$ cat src/rtl/fifo_packer.sv
// fifo_packer: drains an upstream fifo PACK words at a time into one wide
// word. A FILL/HOLD FSM pops one word per cycle while the mirrored
// occupancy is non-zero, then holds the packed word until it is accepted.
// Optional feature: define FIFO_PACKER_FLUSH_EN to add a 'flush' input
// that closes a partial pack early, zeroing the unused upper slots.
module fifo_packer #(
  parameter int DEPTH = 4,
  parameter int WIDTH = 2,
  parameter int PACK  = 4,
  parameter int CW    = 3
) (
  input  logic                    clk,
  input  logic                    reset,
  input  logic                    fifo_push,
  input  logic                    fifo_full,
  input  logic [WIDTH-1:0]        fifo_out,
  output logic                    fifo_pop,
  output logic [WIDTH*PACK-1:0]   pk_data,
  output logic                    pk_valid,
  input  logic                    pk_ready,
  output logic [CW-1:0]           occ
`ifdef FIFO_PACKER_FLUSH_EN
  ,
  input  logic                    flush
`endif
);

  localparam int IW   = (PACK > 1) ? $clog2(PACK) : 1;
  localparam int CNTW = IW + 1;
  localparam logic [IW-1:0] IDX_LAST = IW'(PACK - 1);
  localparam logic [CW-1:0] OCC_MAX  = CW'(DEPTH);

  typedef enum logic [0:0] {
    ST_FILL = 1'b0,
    ST_HOLD = 1'b1
  } state_t;

  state_t                  state_r;
  state_t                  state_nxt_s;
  logic [IW-1:0]           idx_r;
  logic [IW-1:0]           idx_nxt_s;
  logic [CW-1:0]           occ_r;
  logic [CW-1:0]           occ_nxt_s;
  logic [WIDTH*PACK-1:0]   pk_data_r;
  logic [WIDTH*PACK-1:0]   pk_data_nxt_s;
  logic                    fifo_pop_s;
  logic                    pk_valid_s;
  logic                    push_acc_s;
  logic                    flush_s;
  logic                    close_s;
  logic [CNTW-1:0]         fill_cnt_s;

`ifdef FIFO_PACKER_FLUSH_EN
  assign flush_s = flush;
`else
  assign flush_s = 1'b0;
`endif

  assign push_acc_s = fifo_push & ~fifo_full;

  // A pack closes on the PACK-th pop, or early on a flush that has data to close.
  assign close_s = (state_r == ST_FILL) &
                   ((fifo_pop_s & (idx_r == IDX_LAST)) |
                    (flush_s & (fifo_pop_s | (idx_r != '0))));

  // Number of valid slots once this edge's pop (if any) is captured.
  assign fill_cnt_s = {1'b0, idx_r} + {{(CNTW-1){1'b0}}, fifo_pop_s};

  // FSM state register.
  always_ff @(posedge clk or negedge reset) begin
    if (!reset) begin
      state_r <= ST_FILL;
    end else begin
      state_r <= state_nxt_s;
    end
  end

  // FSM next-state: FILL until a pack closes, HOLD until it is accepted.
  always_comb begin
    state_nxt_s = state_r;
    case (state_r)
      ST_FILL: begin
        if (close_s) begin
          state_nxt_s = ST_HOLD;
        end else begin
          state_nxt_s = ST_FILL;
        end
      end
      ST_HOLD: begin
        if (pk_ready) begin
          state_nxt_s = ST_FILL;
        end else begin
          state_nxt_s = ST_HOLD;
        end
      end
      default: state_nxt_s = ST_FILL;
    endcase
  end

  // FSM outputs: pop whenever FILL sees data; valid throughout HOLD.
  always_comb begin
    fifo_pop_s = 1'b0;
    pk_valid_s = 1'b0;
    case (state_r)
      ST_FILL: begin
        fifo_pop_s = (occ_r != '0);
        pk_valid_s = 1'b0;
      end
      ST_HOLD: begin
        fifo_pop_s = 1'b0;
        pk_valid_s = 1'b1;
      end
      default: begin
        fifo_pop_s = 1'b0;
        pk_valid_s = 1'b0;
      end
    endcase
  end

  // Slot index: advance per pop, restart whenever a pack closes.
  always_comb begin
    idx_nxt_s = idx_r;
    if (close_s) begin
      idx_nxt_s = '0;
    end else if (fifo_pop_s) begin
      idx_nxt_s = idx_r + 1'b1;
    end else begin
      idx_nxt_s = idx_r;
    end
  end

  // Occupancy mirror: count accepted pushes against pops, clamped to 0..DEPTH.
  always_comb begin
    occ_nxt_s = occ_r;
    case ({push_acc_s, fifo_pop_s})
      2'b10: begin
        if (occ_r != OCC_MAX) begin
          occ_nxt_s = occ_r + 1'b1;
        end else begin
          occ_nxt_s = occ_r;
        end
      end
      2'b01: begin
        if (occ_r != '0) begin
          occ_nxt_s = occ_r - 1'b1;
        end else begin
          occ_nxt_s = occ_r;
        end
      end
      default: occ_nxt_s = occ_r;
    endcase
  end

  // Pack data: drop the popped word into its slot; a flush clears the unused upper slots.
  always_comb begin
    pk_data_nxt_s = pk_data_r;
    for (int i = 0; i < PACK; i++) begin
      if (fifo_pop_s && (idx_r == IW'(i))) begin
        pk_data_nxt_s[i*WIDTH +: WIDTH] = fifo_out;
      end else if (close_s && flush_s && (CNTW'(i) >= fill_cnt_s)) begin
        pk_data_nxt_s[i*WIDTH +: WIDTH] = '0;
      end else begin
        pk_data_nxt_s[i*WIDTH +: WIDTH] = pk_data_r[i*WIDTH +: WIDTH];
      end
    end
  end

  // Datapath registers; reset discards any partial or pending pack.
  always_ff @(posedge clk or negedge reset) begin
    if (!reset) begin
      idx_r     <= '0;
      occ_r     <= '0;
      pk_data_r <= '0;
    end else begin
      idx_r     <= idx_nxt_s;
      occ_r     <= occ_nxt_s;
      pk_data_r <= pk_data_nxt_s;
    end
  end

  assign fifo_pop = fifo_pop_s;
  assign pk_valid = pk_valid_s;
  assign pk_data  = pk_data_r;
  assign occ      = occ_r;

endmodule

$ cat config.mk
export PLATFORM = ihp-sg13g2
export DESIGN_NAME = fifo_packer
export DESIGN_NICKNAME = d
export VERILOG_FILES = /design/src/rtl/fifo_packer.sv
export SDC_FILE = /design/constraint.sdc
export NUM_CORES = 1
export LEC_CHECK = 0
export ABC_CLOCK_PERIOD_IN_PS = 1000
export BUFFER_PORTS_ARGS = -buffer_cell sg13g2_buf_4
export CAP_MARGIN = 10
export CORE_AREA = 20 20 83 86
export DETAILED_ROUTE_END_ITERATION = 16
export DIE_AREA = 0 0 103 106
export PLACE_DENSITY = 0.51
export SETUP_SLACK_MARGIN = 0.05
export SLEW_MARGIN = 20
export SYNTH_ARGS = -nofsm -noshare
export SYNTH_HDL_FRONTEND = slang
export SYNTH_SLANG_ARGS = --single-unit
$ cat constraint.sdc
create_clock -name clk -period 1 [get_ports clk]
set_input_delay 0.05 -clock clk [delete_from_list [all_inputs] [get_ports clk]]
set_output_delay 0.05 -clock clk [all_outputs]
set_load 0.05 [all_outputs]
==> results.md, run 1 <==
* Pins over their fanout limit at 0
* Hpwl dp at 1.78 mm
* Hold wc startpoint: fifo_out[0]
* Vias/cell at 5.87
* CTS clk-pin slew, worst paths at 80 ps
* Worst slew pin tran at 166 ps
* Post-synthesis cell count at 61
* First-pass GRT wire length at 3.61 mm
* Crit Path Max Fanout at 7
* Die span in x at 103 µm
* Hold Crit Endpoint: pk_data[0]$_DFFE_PN0P_
* CTS tree: done
* CORE AREA at 3770 µm²
* Post-synth top cells: dfrbpq_1 (14), mux2_1 (9), nand3_1 (5), o21ai_1 (5), nand2_1 (4)
* Total GRT Usage at 3.07%
* Crit-path leading delay family: simple AND/OR/NAND/NOR gates
* Vias at 528
* Worst Setup Slack, final at around 100 ps
* Leakage at about 150 nW
* WS Path Type: flop to flop
* Post-Layout Cell Count at 90
* Reg2Reg Depth at 4
* Count leader, synth: dfrbpq_1
* Die Area at 10900 µm²
* RR Startpoint: occ[2]$_DFFE_PN0P_
* Final core occ at 42.5%
* Post-DP Area at ~1500 µm²
* Worst path required time at roughly 1100 ps
* Share of layout cells above drive strength 1 at 36.7%
* Worst ir drop on vdd at approximately 5000 µV
* Arr. time, crit path at approximately 960 ps
* CP bufs+invs at 0
* Yosys top cell by area: dfrbpq_1
* Clk_skew at 6.27 ps
* CTS buffer count at 3
* Period Utilization, post-route at 90.1%
* Clock latency on the worst-skew pair at 170 ps
* Worst setup path startpoint: occ[2]$_DFFE_PN0P_
* Drt pass-1 iters at 4
* Most Crowded Layer GR: Metal2
* Hold Path Class: input port to flop
* Slowest CP cell: dfrbpq_2
* Num ports at 20
* R2r endpoint: pk_data[7]$_DFFE_PN0P_
* Hold Fails Final Rpt at 0
* Syn Nets at about 70
* Metal4 Use GR at 0%
* Pins over their slew limit at 0
* WL per Instance at around 24 µm
* # port buffers at 19
* Remaining Overflow, GRT at 0
* Cell variety after synth at 22
* Synthesis-stage register bit count at 14
* DRT iter0 DRCs at 29
* Final #Nets at 98
* TritonCTS Sinks at 14
* H-tree Lvls at 1
* Initial antenna violation count at 0
* Post-CTS Setup Inserts at 0
* Yosys top cell area share at between 50% and 60%
* Routed Wire Length at 2.16 mm
* Fmax at 1.11 GHz
* DP Worst Slack at between 100 and 150 ps
* Final instance area at about 1600 µm²
* YS warnings at 1
* Post-route ant nets at 0
* Final number of setup-violating endpoints at 0
* MaxCap Viol Count at 0
* Cell area power density at roughly 1500 nW/µm²
* Layout area overhead at 31.4%
* Worst hold slack at 72.3 ps
* Largest net degree at the start of global routing at 9
* Metal2 usage at 6.76%
* Root buf cell: buf_2
* Cell count after placement at 85
* Crit-path max cell delay at 240 ps
* Vias in the first global route at between 500 and 600
* Critical-path cell list: nor3_2, nor2_2, nand3_1, mux2_1
* Synth Area per Inst at 20.0 µm²
* Leading register cell type out of synthesis: dfrbpq_1
* Post-synthesis sequential area ratio at 56.2%
* GP Congestion at about 0.53
* Max Buffers Root-to-Sink at 2
* Die height at 106 µm
* RSZ-0062 raised after global routing: no
* Worst slew margin at 93.4%
* Taps Inserted at 0
* Flop-to-flop setup slack at just under 100 ps
* Starting Density at 32.4%
* Status: completed
* Drt drc at 0
* Hold Path Depth at 2
* Crit path time final at roughly 900 ps
* Metal3 Use GR at 5.66%
* Largest cells by area after synthesis: dfrbpq_1 (56%), mux2_1 (13%), nand3_1 (3.7%)
* Synth Cell Area at approximately 1200 µm²
* Antenna diodes at 0
* # rows at 16
* Worst setup EP type: flop
* Nature of the critical path startpoint: flop
worst reg2reg max path: cells and delay by family, from the launching register on:
kind             cells  stage delay [ps]
flip-flops           1              240
AND/OR/NAND/NOR      3              390
multiplexers         1              170
where the power goes:
| group | switching (W) | internal, W |
|---|---|---|
| Combinational | 0.000585 | 0.000433 |
| Sequential | 0.000106 | 0.00109 |
| Clock | 0.000107 | 0.0000715 |
| Total | 0.000799 | 0.00159 |
flip-flops by register name (all words and copies together) (netlist names):
register	cells
occ	3
state_r	1
idx_r	2
pk_data	8
logic make-up (layout without fill, tap and decap cells):
group,Yosys count,after routing,share of synthesized area [%]
AND/OR/NAND/NOR,23,23,19.3
flip-flops,14,14,56.2
multiplexers,9,9,13.4
AO/OA/AOI/OAI,8,8,6.09
buffers and inverters,5,34,2.67
XOR/XNOR,2,2,2.38
area by class of cell:
| class | count | area, µm² |
|---|---|---|
| fillers | 235 | 2170 |
| flip-flops and latches | 14 | 693 |
| clock buffers | 4 | 34.5 |
| multi-input cells | 42 | 513 |
| repair buffers | 27 | 347 |
| inverters | 3 | 16.3 |
placed cells by master (no fill, tap or decap), types with 2 or more instances in the layout:
| cell type | synthesis | routed |
|---|---|---|
| a21oi_1 | 2 | 2 |
| nand2_1 | 4 | 4 |
| buf_4 | 0 | 19 |
| nand3_1 | 5 | 5 |
| inv_1 | 3 | 3 |
| nand3b_1 | 2 | 2 |
| buf_2 | 1 | 5 |
| o21ai_1 | 5 | 5 |
| nor2b_1 | 2 | 2 |
| mux2_1 | 9 | 9 |
| xnor2_1 | 2 | 2 |
| buf_1 | 1 | 6 |
| dfrbpq_1 | 14 | 10 |
| dfrbpq_2 | 0 | 4 |
metrics by stage:
| step | power, W | TNS (ps) |
|---|---|---|
| detailed placement | 0.00224 | 0 |
| CTS | 0.00241 | 0 |
| floorplan | 0.00186 | -453 |
| global placement | 0.00224 | 0 |
| finish | 0.00239 | 0 |
| global route | 0.00252 | 0 |
worst max path at each step:
| stage | to | cells after the start |
|---|---|---|
| after global placement | pk_data[2]$_DFFE_PN0P_ | 3 |
| final | pk_data[7]$_DFFE_PN0P_ | 4 |
| after CTS | pk_data[2]$_DFFE_PN0P_ | 3 |
| after floorplan | pk_data[6]$_DFFE_PN0P_ | 4 |
| after detailed placement | pk_data[3]$_DFFE_PN0P_ | 3 |
| after global routing | pk_data[1]$_DFFE_PN0P_ | 4 |
metal layers:
layer | vias to the layer above | wire (µm)
Metal5 | - | 0
Metal3 | 6 | 1180
Metal2 | 237 | 964
Metal4 | 0 | 21
Metal1 | 285 | -
timing repair:
item,in CTS,in global routing
hold buffers,0,1
setup endpoints to repair,0,3
hold endpoints to repair,0,1
resized for setup,0,2
Power figures use the tool's default switching activity.
==> run 2, diff against run 1 <==
--- a/config.mk
+++ b/config.mk
@@ -11,6 +11,7 @@
 export CORE_AREA = 20 20 83 86
 export DETAILED_ROUTE_END_ITERATION = 16
 export DIE_AREA = 0 0 103 106
+export HOLD_SLACK_MARGIN = 0.15
 export PLACE_DENSITY = 0.51
 export SETUP_SLACK_MARGIN = 0.05
 export SLEW_MARGIN = 20
==> constraint.sdc (replaced) <==
create_clock -name clk -period 1 [get_ports clk]
set_input_delay 0.2 -clock clk [delete_from_list [all_inputs] [get_ports clk]]
set_output_delay 0.2 -clock clk [all_outputs]
set_load 0.05 [all_outputs]
==> run 2 against run 1 <==
  * Via count is 2.7% lower
  * Register-to-register slack improved by 30 ps
  * Global-route usage down 0.077 points
  * Largest cell class unchanged
==> results.md, run 2 (synthesized netlist as in run 1, its figures left out) <==
* Crit path time final at 901 ps
* TritonCTS Sinks at 14
* CP bufs+invs at 1
* Nature of the critical path startpoint: flop
* H-tree Lvls at 1
* Num ports at 20
* Hold Path Class: input port to flop
* Area occupied by multi-input gates at 503 µm²
* Final number of setup-violating endpoints at 0
* Taps Inserted at 0
* Die Area at around 11000 µm²
* CTS clk-pin slew, worst paths at ~80 ps
* Crit Path Max Fanout at 4
* Worst path required time at 800 ps
* DRT iter0 DRCs at 20
* Slowest CP cell: dfrbpq_2
* Clk_skew at 7.73 ps
* Root buf cell: buf_2
* Hold Fails Final Rpt at 0
* Share of layout cells above drive strength 1 at 36.6%
* # port buffers at 19
* Hpwl dp at ~1.7 mm
* Pins over their slew limit at 0
* Worst slew pin tran at 187 ps
* Post-DP Area at ~1500 µm²
* Cell area power density at 1490 nW/µm²
* MaxCap Viol Count at 0
* Largest net degree at the start of global routing at 9
* Worst slew margin at 92.5%
* RSZ-0062 raised after global routing: yes
* Vias/cell at ~5.5
* Cell count after placement at 85
* CTS tree: done
* Worst setup EP type: output port
* Fillers at 245
* Overall Power at 0.00242 W
* GP Congestion at 0.519
* Layout area overhead at 33.3%
* Drt drc at 0
* Die span in x at 103 µm
* Critical-path cell list: nor3_2, nor2_2, buf_8
* Period Utilization, post-route at 90.1%
* CORE AREA at 3770 µm²
* Worst ir drop on vdd at 15300 µV
* CTS buffer count at 3
* Initial antenna violation count at 0
* # rows at 16
* Arr. time, crit path at roughly 700 ps
* Final #Nets at approximately 100
* Commonest cells after routing, fill and taps aside: buf_4 (18), dfrbpq_1 (10), mux2_1 (9)
* Remaining Overflow, GRT at 0
* Register area at between 600 and 700 µm²
* Status: completed
* Routed Wire Length at 2.19 mm
* Post-route ant nets at 0
* Largest register FFs at 8
* Crit-path max cell delay at 210 ps
* Total GRT Usage at between 2 and 3%
* Post-route setup TNS at 0 ps
* Pins over their fanout limit at 0
* Drt pass-1 iters at 4
* Vias at 514
* Post-Layout Cell Count at just over 90
* Clock latency on the worst-skew pair at roughly 180 ps
* Antenna diodes at 0
* Leakage at 142 nW
* Commonest non-fill, non-tap cell in the layout: buf_4
* Vias in the first global route at ~550
* Starting Density at 32.4%
* First-pass GRT wire length at 3.51 mm
* Crit-path leading delay family: simple AND/OR/NAND/NOR gates
* Die height at 106 µm
* Final instance area at 1630 µm²
* Max Buffers Root-to-Sink at 2
* Fmax at 1.11 GHz
* WL per Instance at 23.5 µm
* WS Path Type: flop to output port
==> run 2: metal layers <==
layer / up-vias / share of wire, % / GRT usage, % / wire length, µm
Metal1: 289 / - / - / -
Metal3: 4 / 49 / 4.84 / 1080
Metal4: 0 / 0.82 / 0 / 18
Metal5: - / 0 / 0 / 0
Metal2: 221 / 50 / 7.54 / 1090
==> run 2: timing repair <==
item                                   4_1_cts  5_1_grt
hold buffers                                 1        0
pin swaps                                    2        2
gates cloned                                 0        0
setup buffers                                2        2
endpoints found under the hold margin        1        0
gates resized for setup                      1        3
setup endpoints to repair                    1        8
==> run 2: worst paths after layout <==
path / cells past startpoint / slack (ps) / from / endpoint
max: 3 / 100 / occ[2]$_DFFE_PN0P_ / fifo_pop
min: 2 / 210 / fifo_out[1] / pk_data[1]$_DFFE_PN0P_
max reg2reg: 5 / 130 / occ[2]$_DFFE_PN0P_ / pk_data[4]$_DFFE_PN0P_
min reg2reg: 1 / 330 / pk_data[2]$_DFFE_PN0P_ / pk_data[2]$_DFFE_PN0P_
max in group asynchronous: 2 / 580 / reset / pk_data[3]$_DFFE_PN0P_
min in group asynchronous: 1 / 220 / reset / idx_r[1]$_DFFE_PN0P_
==> run 2: layout make-up <==
class / instances / share of cell area [%]
Inverter: 3 / 1.00
Timing Repair Buffer: 30 / 23.4
Sequential cell: 14 / 42.6
Multi-Input combinational cell: 42 / 30.9
Clock buffer: 4 / 2.12
==> run 2: through the flow <==
step	setup WS (ps)	hold WS (ps)	utilization, %
5_1_grt	32.4	201	43.1
3_3_place_gp	103	304	40.8
3_5_place_dp	92.8	306	40.8
6_report	99.3	213	43.1
4_1_cts	23.9	212	42.6
2_1_floorplan	-85.5	274	-
==> run 2: power by group <==
part	switching, W	total (W)	internal [W]
clock network	0.000115	0.000187	0.0000717
logic	0.000583	0.00104	0.000461
registers	0.000105	0.00119	0.00109
total	0.000803	0.00242	0.00162
==> run 3, diff against run 2 <==
--- a/config.mk
+++ b/config.mk
@@ -13,7 +13,9 @@
 export DIE_AREA = 0 0 103 106
 export HOLD_SLACK_MARGIN = 0.15
 export PLACE_DENSITY = 0.51
+export REMOVE_ABC_BUFFERS = 1
 export SETUP_SLACK_MARGIN = 0.05
+export SKIP_CTS_REPAIR_TIMING = 1
 export SLEW_MARGIN = 20
 export SYNTH_ARGS = -nofsm -noshare
 export SYNTH_HDL_FRONTEND = slang
==> run 3 against run 2 <==
  * Register-to-register slack about the same
  * Clock power down 11%
  * Die area unchanged
  * Setup slack worse by 20 ps
  * Global-route usage about the same
==> results.md, run 3 (synthesized netlist as in run 1, its figures left out) <==
* TritonCTS Sinks at 14
* Vias at about 530
* Commonest cells after routing, fill and taps aside: buf_4 (20), dfrbpq_1 (13), buf_1 (11)
* P_int at 0.00163 W
* Overall Power at 0.00243 W
* Leakage at 141 nW
* DRT iter0 DRCs at 25
* Sw Share at 33.0%
* Antenna diodes at 0
* Drt pass-1 iters at 4
* Layout area overhead at 34.8%
* Die Area at 10900 µm²
* CORE AREA at 3770 µm²
* Logic pwr share at 44.5%
* Reg2Reg Depth at 5
* CTS buffer count at 3
* WL per Instance at 22.5 µm
* Post-route setup TNS at 0 ps
* # rows at 16
* RR Startpoint: occ[2]$_DFFE_PN0P_
* Hold Fails Final Rpt at 0
* RSZ-0062 raised after global routing: yes
* Fillers at 241
* Cell area power density at 1480 nW/µm²
* Worst path required time at 800 ps
* Die height at between 100 and 150 µm
* Share of layout cells above drive strength 1 at between 30% and 40%
* CTS clk-pin slew, worst paths at about 70 ps
* Worst ir drop on vdd at 3520 µV
* Root buf cell: buf_2
* Hold Crit Endpoint: state_r$_DFF_PN0_
* Hold Path Depth at 2
* Clk_skew at 4.62 ps
* Hpwl dp at about 1.8 mm
* Largest register FFs at 8
* Final #Nets at 105
* Pins over their fanout limit at 0
* Period Utilization, post-route at 92.1%
* Num ports at 20
* Vias in the first global route at 575
* Worst slew margin at 94.1%
* First-pass GRT wire length at 3.53 mm
* Clock latency on the worst-skew pair at about 170 ps
* Arr. time, crit path at 720 ps
* Hold wc startpoint: pk_ready
* Fmax at 1.09 GHz
* Initial antenna violation count at 0
* Crit path time final at 921 ps
* H-tree Lvls at 1
* Seq pwr share at 48.6%
* Clk pwr share at 6.8%
* Drt drc at 0
* Commonest non-fill, non-tap cell in the layout: buf_4
* P_sw at 0.000803 W
* R2r endpoint: pk_data[5]$_DFFE_PN0P_
* Hold Path Class: input port to flop
* Wire length on Metal2 at 1.05 mm
* Status: completed
* Metal4 routed WL at 16 µm
* Worst slew pin tran at 147 ps
* Post-route ant nets at 0
* MaxCap Viol Count at 0
* Starting Density at 32.4%
* CTS tree: done
* Flop-to-flop setup slack at 120 ps
* Final number of setup-violating endpoints at 0
* WS Path Type: flop to output port
* Metal3 routed WL at ~1.1 mm
* Taps Inserted at 0
* Routed Wire Length at 2.16 mm
* Remaining Overflow, GRT at 0
* Crit Path Max Fanout at 7
* Pins over their slew limit at 0
* Max Buffers Root-to-Sink at 2
* Vias/cell at 5.55
* Nature of the critical path startpoint: flop
* GP Congestion at between 0.5 and 0.6
* Die span in x at 103 µm
* Largest net degree at the start of global routing at 9
* # port buffers at 19
* Total GRT Usage at 3.01%
* Worst setup EP type: output port
==> run 3: changes by cell type in the layout (fill, tap and decap cells not counted) <==
cell / before / now
buf_2: 7 / 5
buf_1: 7 / 11
dfrbpq_1: 10 / 13
dlygate4sd3_1: 1 / 0
buf_4: 18 / 20
dfrbpq_2: 4 / 1
==> run 3: worst max-delay path, cell delays in order (launching register included) <==
cell      delay (ps)
dfrbpq_1         210
buf_2            100
buf_4            110
buf_4            130
==> run 3: final cells by class <==
cell class,instances,area [µm²],area share [%]
repair buffers,34,412,25.0
clock buffers,3,27.2,1.65
inverters,3,16.3,0.992
multi-input cells,42,503,30.5
flip-flops and latches,14,688,41.8
==> run 3: power by group through the flow <==
| stage | Combinational (W) | Clock [W] | Sequential, W |
|---|---|---|---|
| 6_report | 0.00108 | 0.000166 | 0.00118 |
| 5_1_grt | 0.00116 | 0.000189 | 0.00121 |
| 4_1_cts | 0.00104 | 0.000176 | 0.00119 |
| 3_5_place_dp | 0.00104 | 0 | 0.00120 |
| 3_3_place_gp | 0.00104 | 0 | 0.00120 |
| 2_1_floorplan | 0.000311 | 0 | 0.00153 |
==> run 3: worst max path at each step <==
| stage | end | start |
|---|---|---|
| 6_report | occ[0] | occ[0]$_DFFE_PN0P_ |
| 5_1_grt | occ[0] | occ[0]$_DFFE_PN0P_ |
| 4_1_cts | occ[0] | occ[0]$_DFFE_PN0P_ |
| 3_5_place_dp | occ[0]$_DFFE_PN0P_ | fifo_push |
| 3_3_place_gp | occ[2]$_DFFE_PN0P_ | fifo_push |
| 2_1_floorplan | pk_data[6]$_DFFE_PN0P_ | occ[0]$_DFFE_PN0P_ |
==> run 3: metrics by stage <==
stage / instances / hold WS, ps / setup slack, ps / cell area [µm²] / utilization (%)
global route: 96 / 159 / 31.4 / 1650 / 43.6
finish: 96 / 165 / 78.9 / 1650 / 43.6
CTS: 93 / 159 / -41.6 / 1590 / 42.3
global placement: 90 / 306 / 110 / 1570 / 41.5
detailed placement: 90 / 313 / 100 / 1570 / 41.5
floorplan: 59 / 274 / -249 / 1200 / -
==> run 3: routing by layer <==
metal	vias up	track usage (%)	share of wire, %
Metal1	298	-	-
Metal2	229	7.13	49
Metal3	6	5.17	51
Metal4	0	0	0.74
Metal5	-	0	0
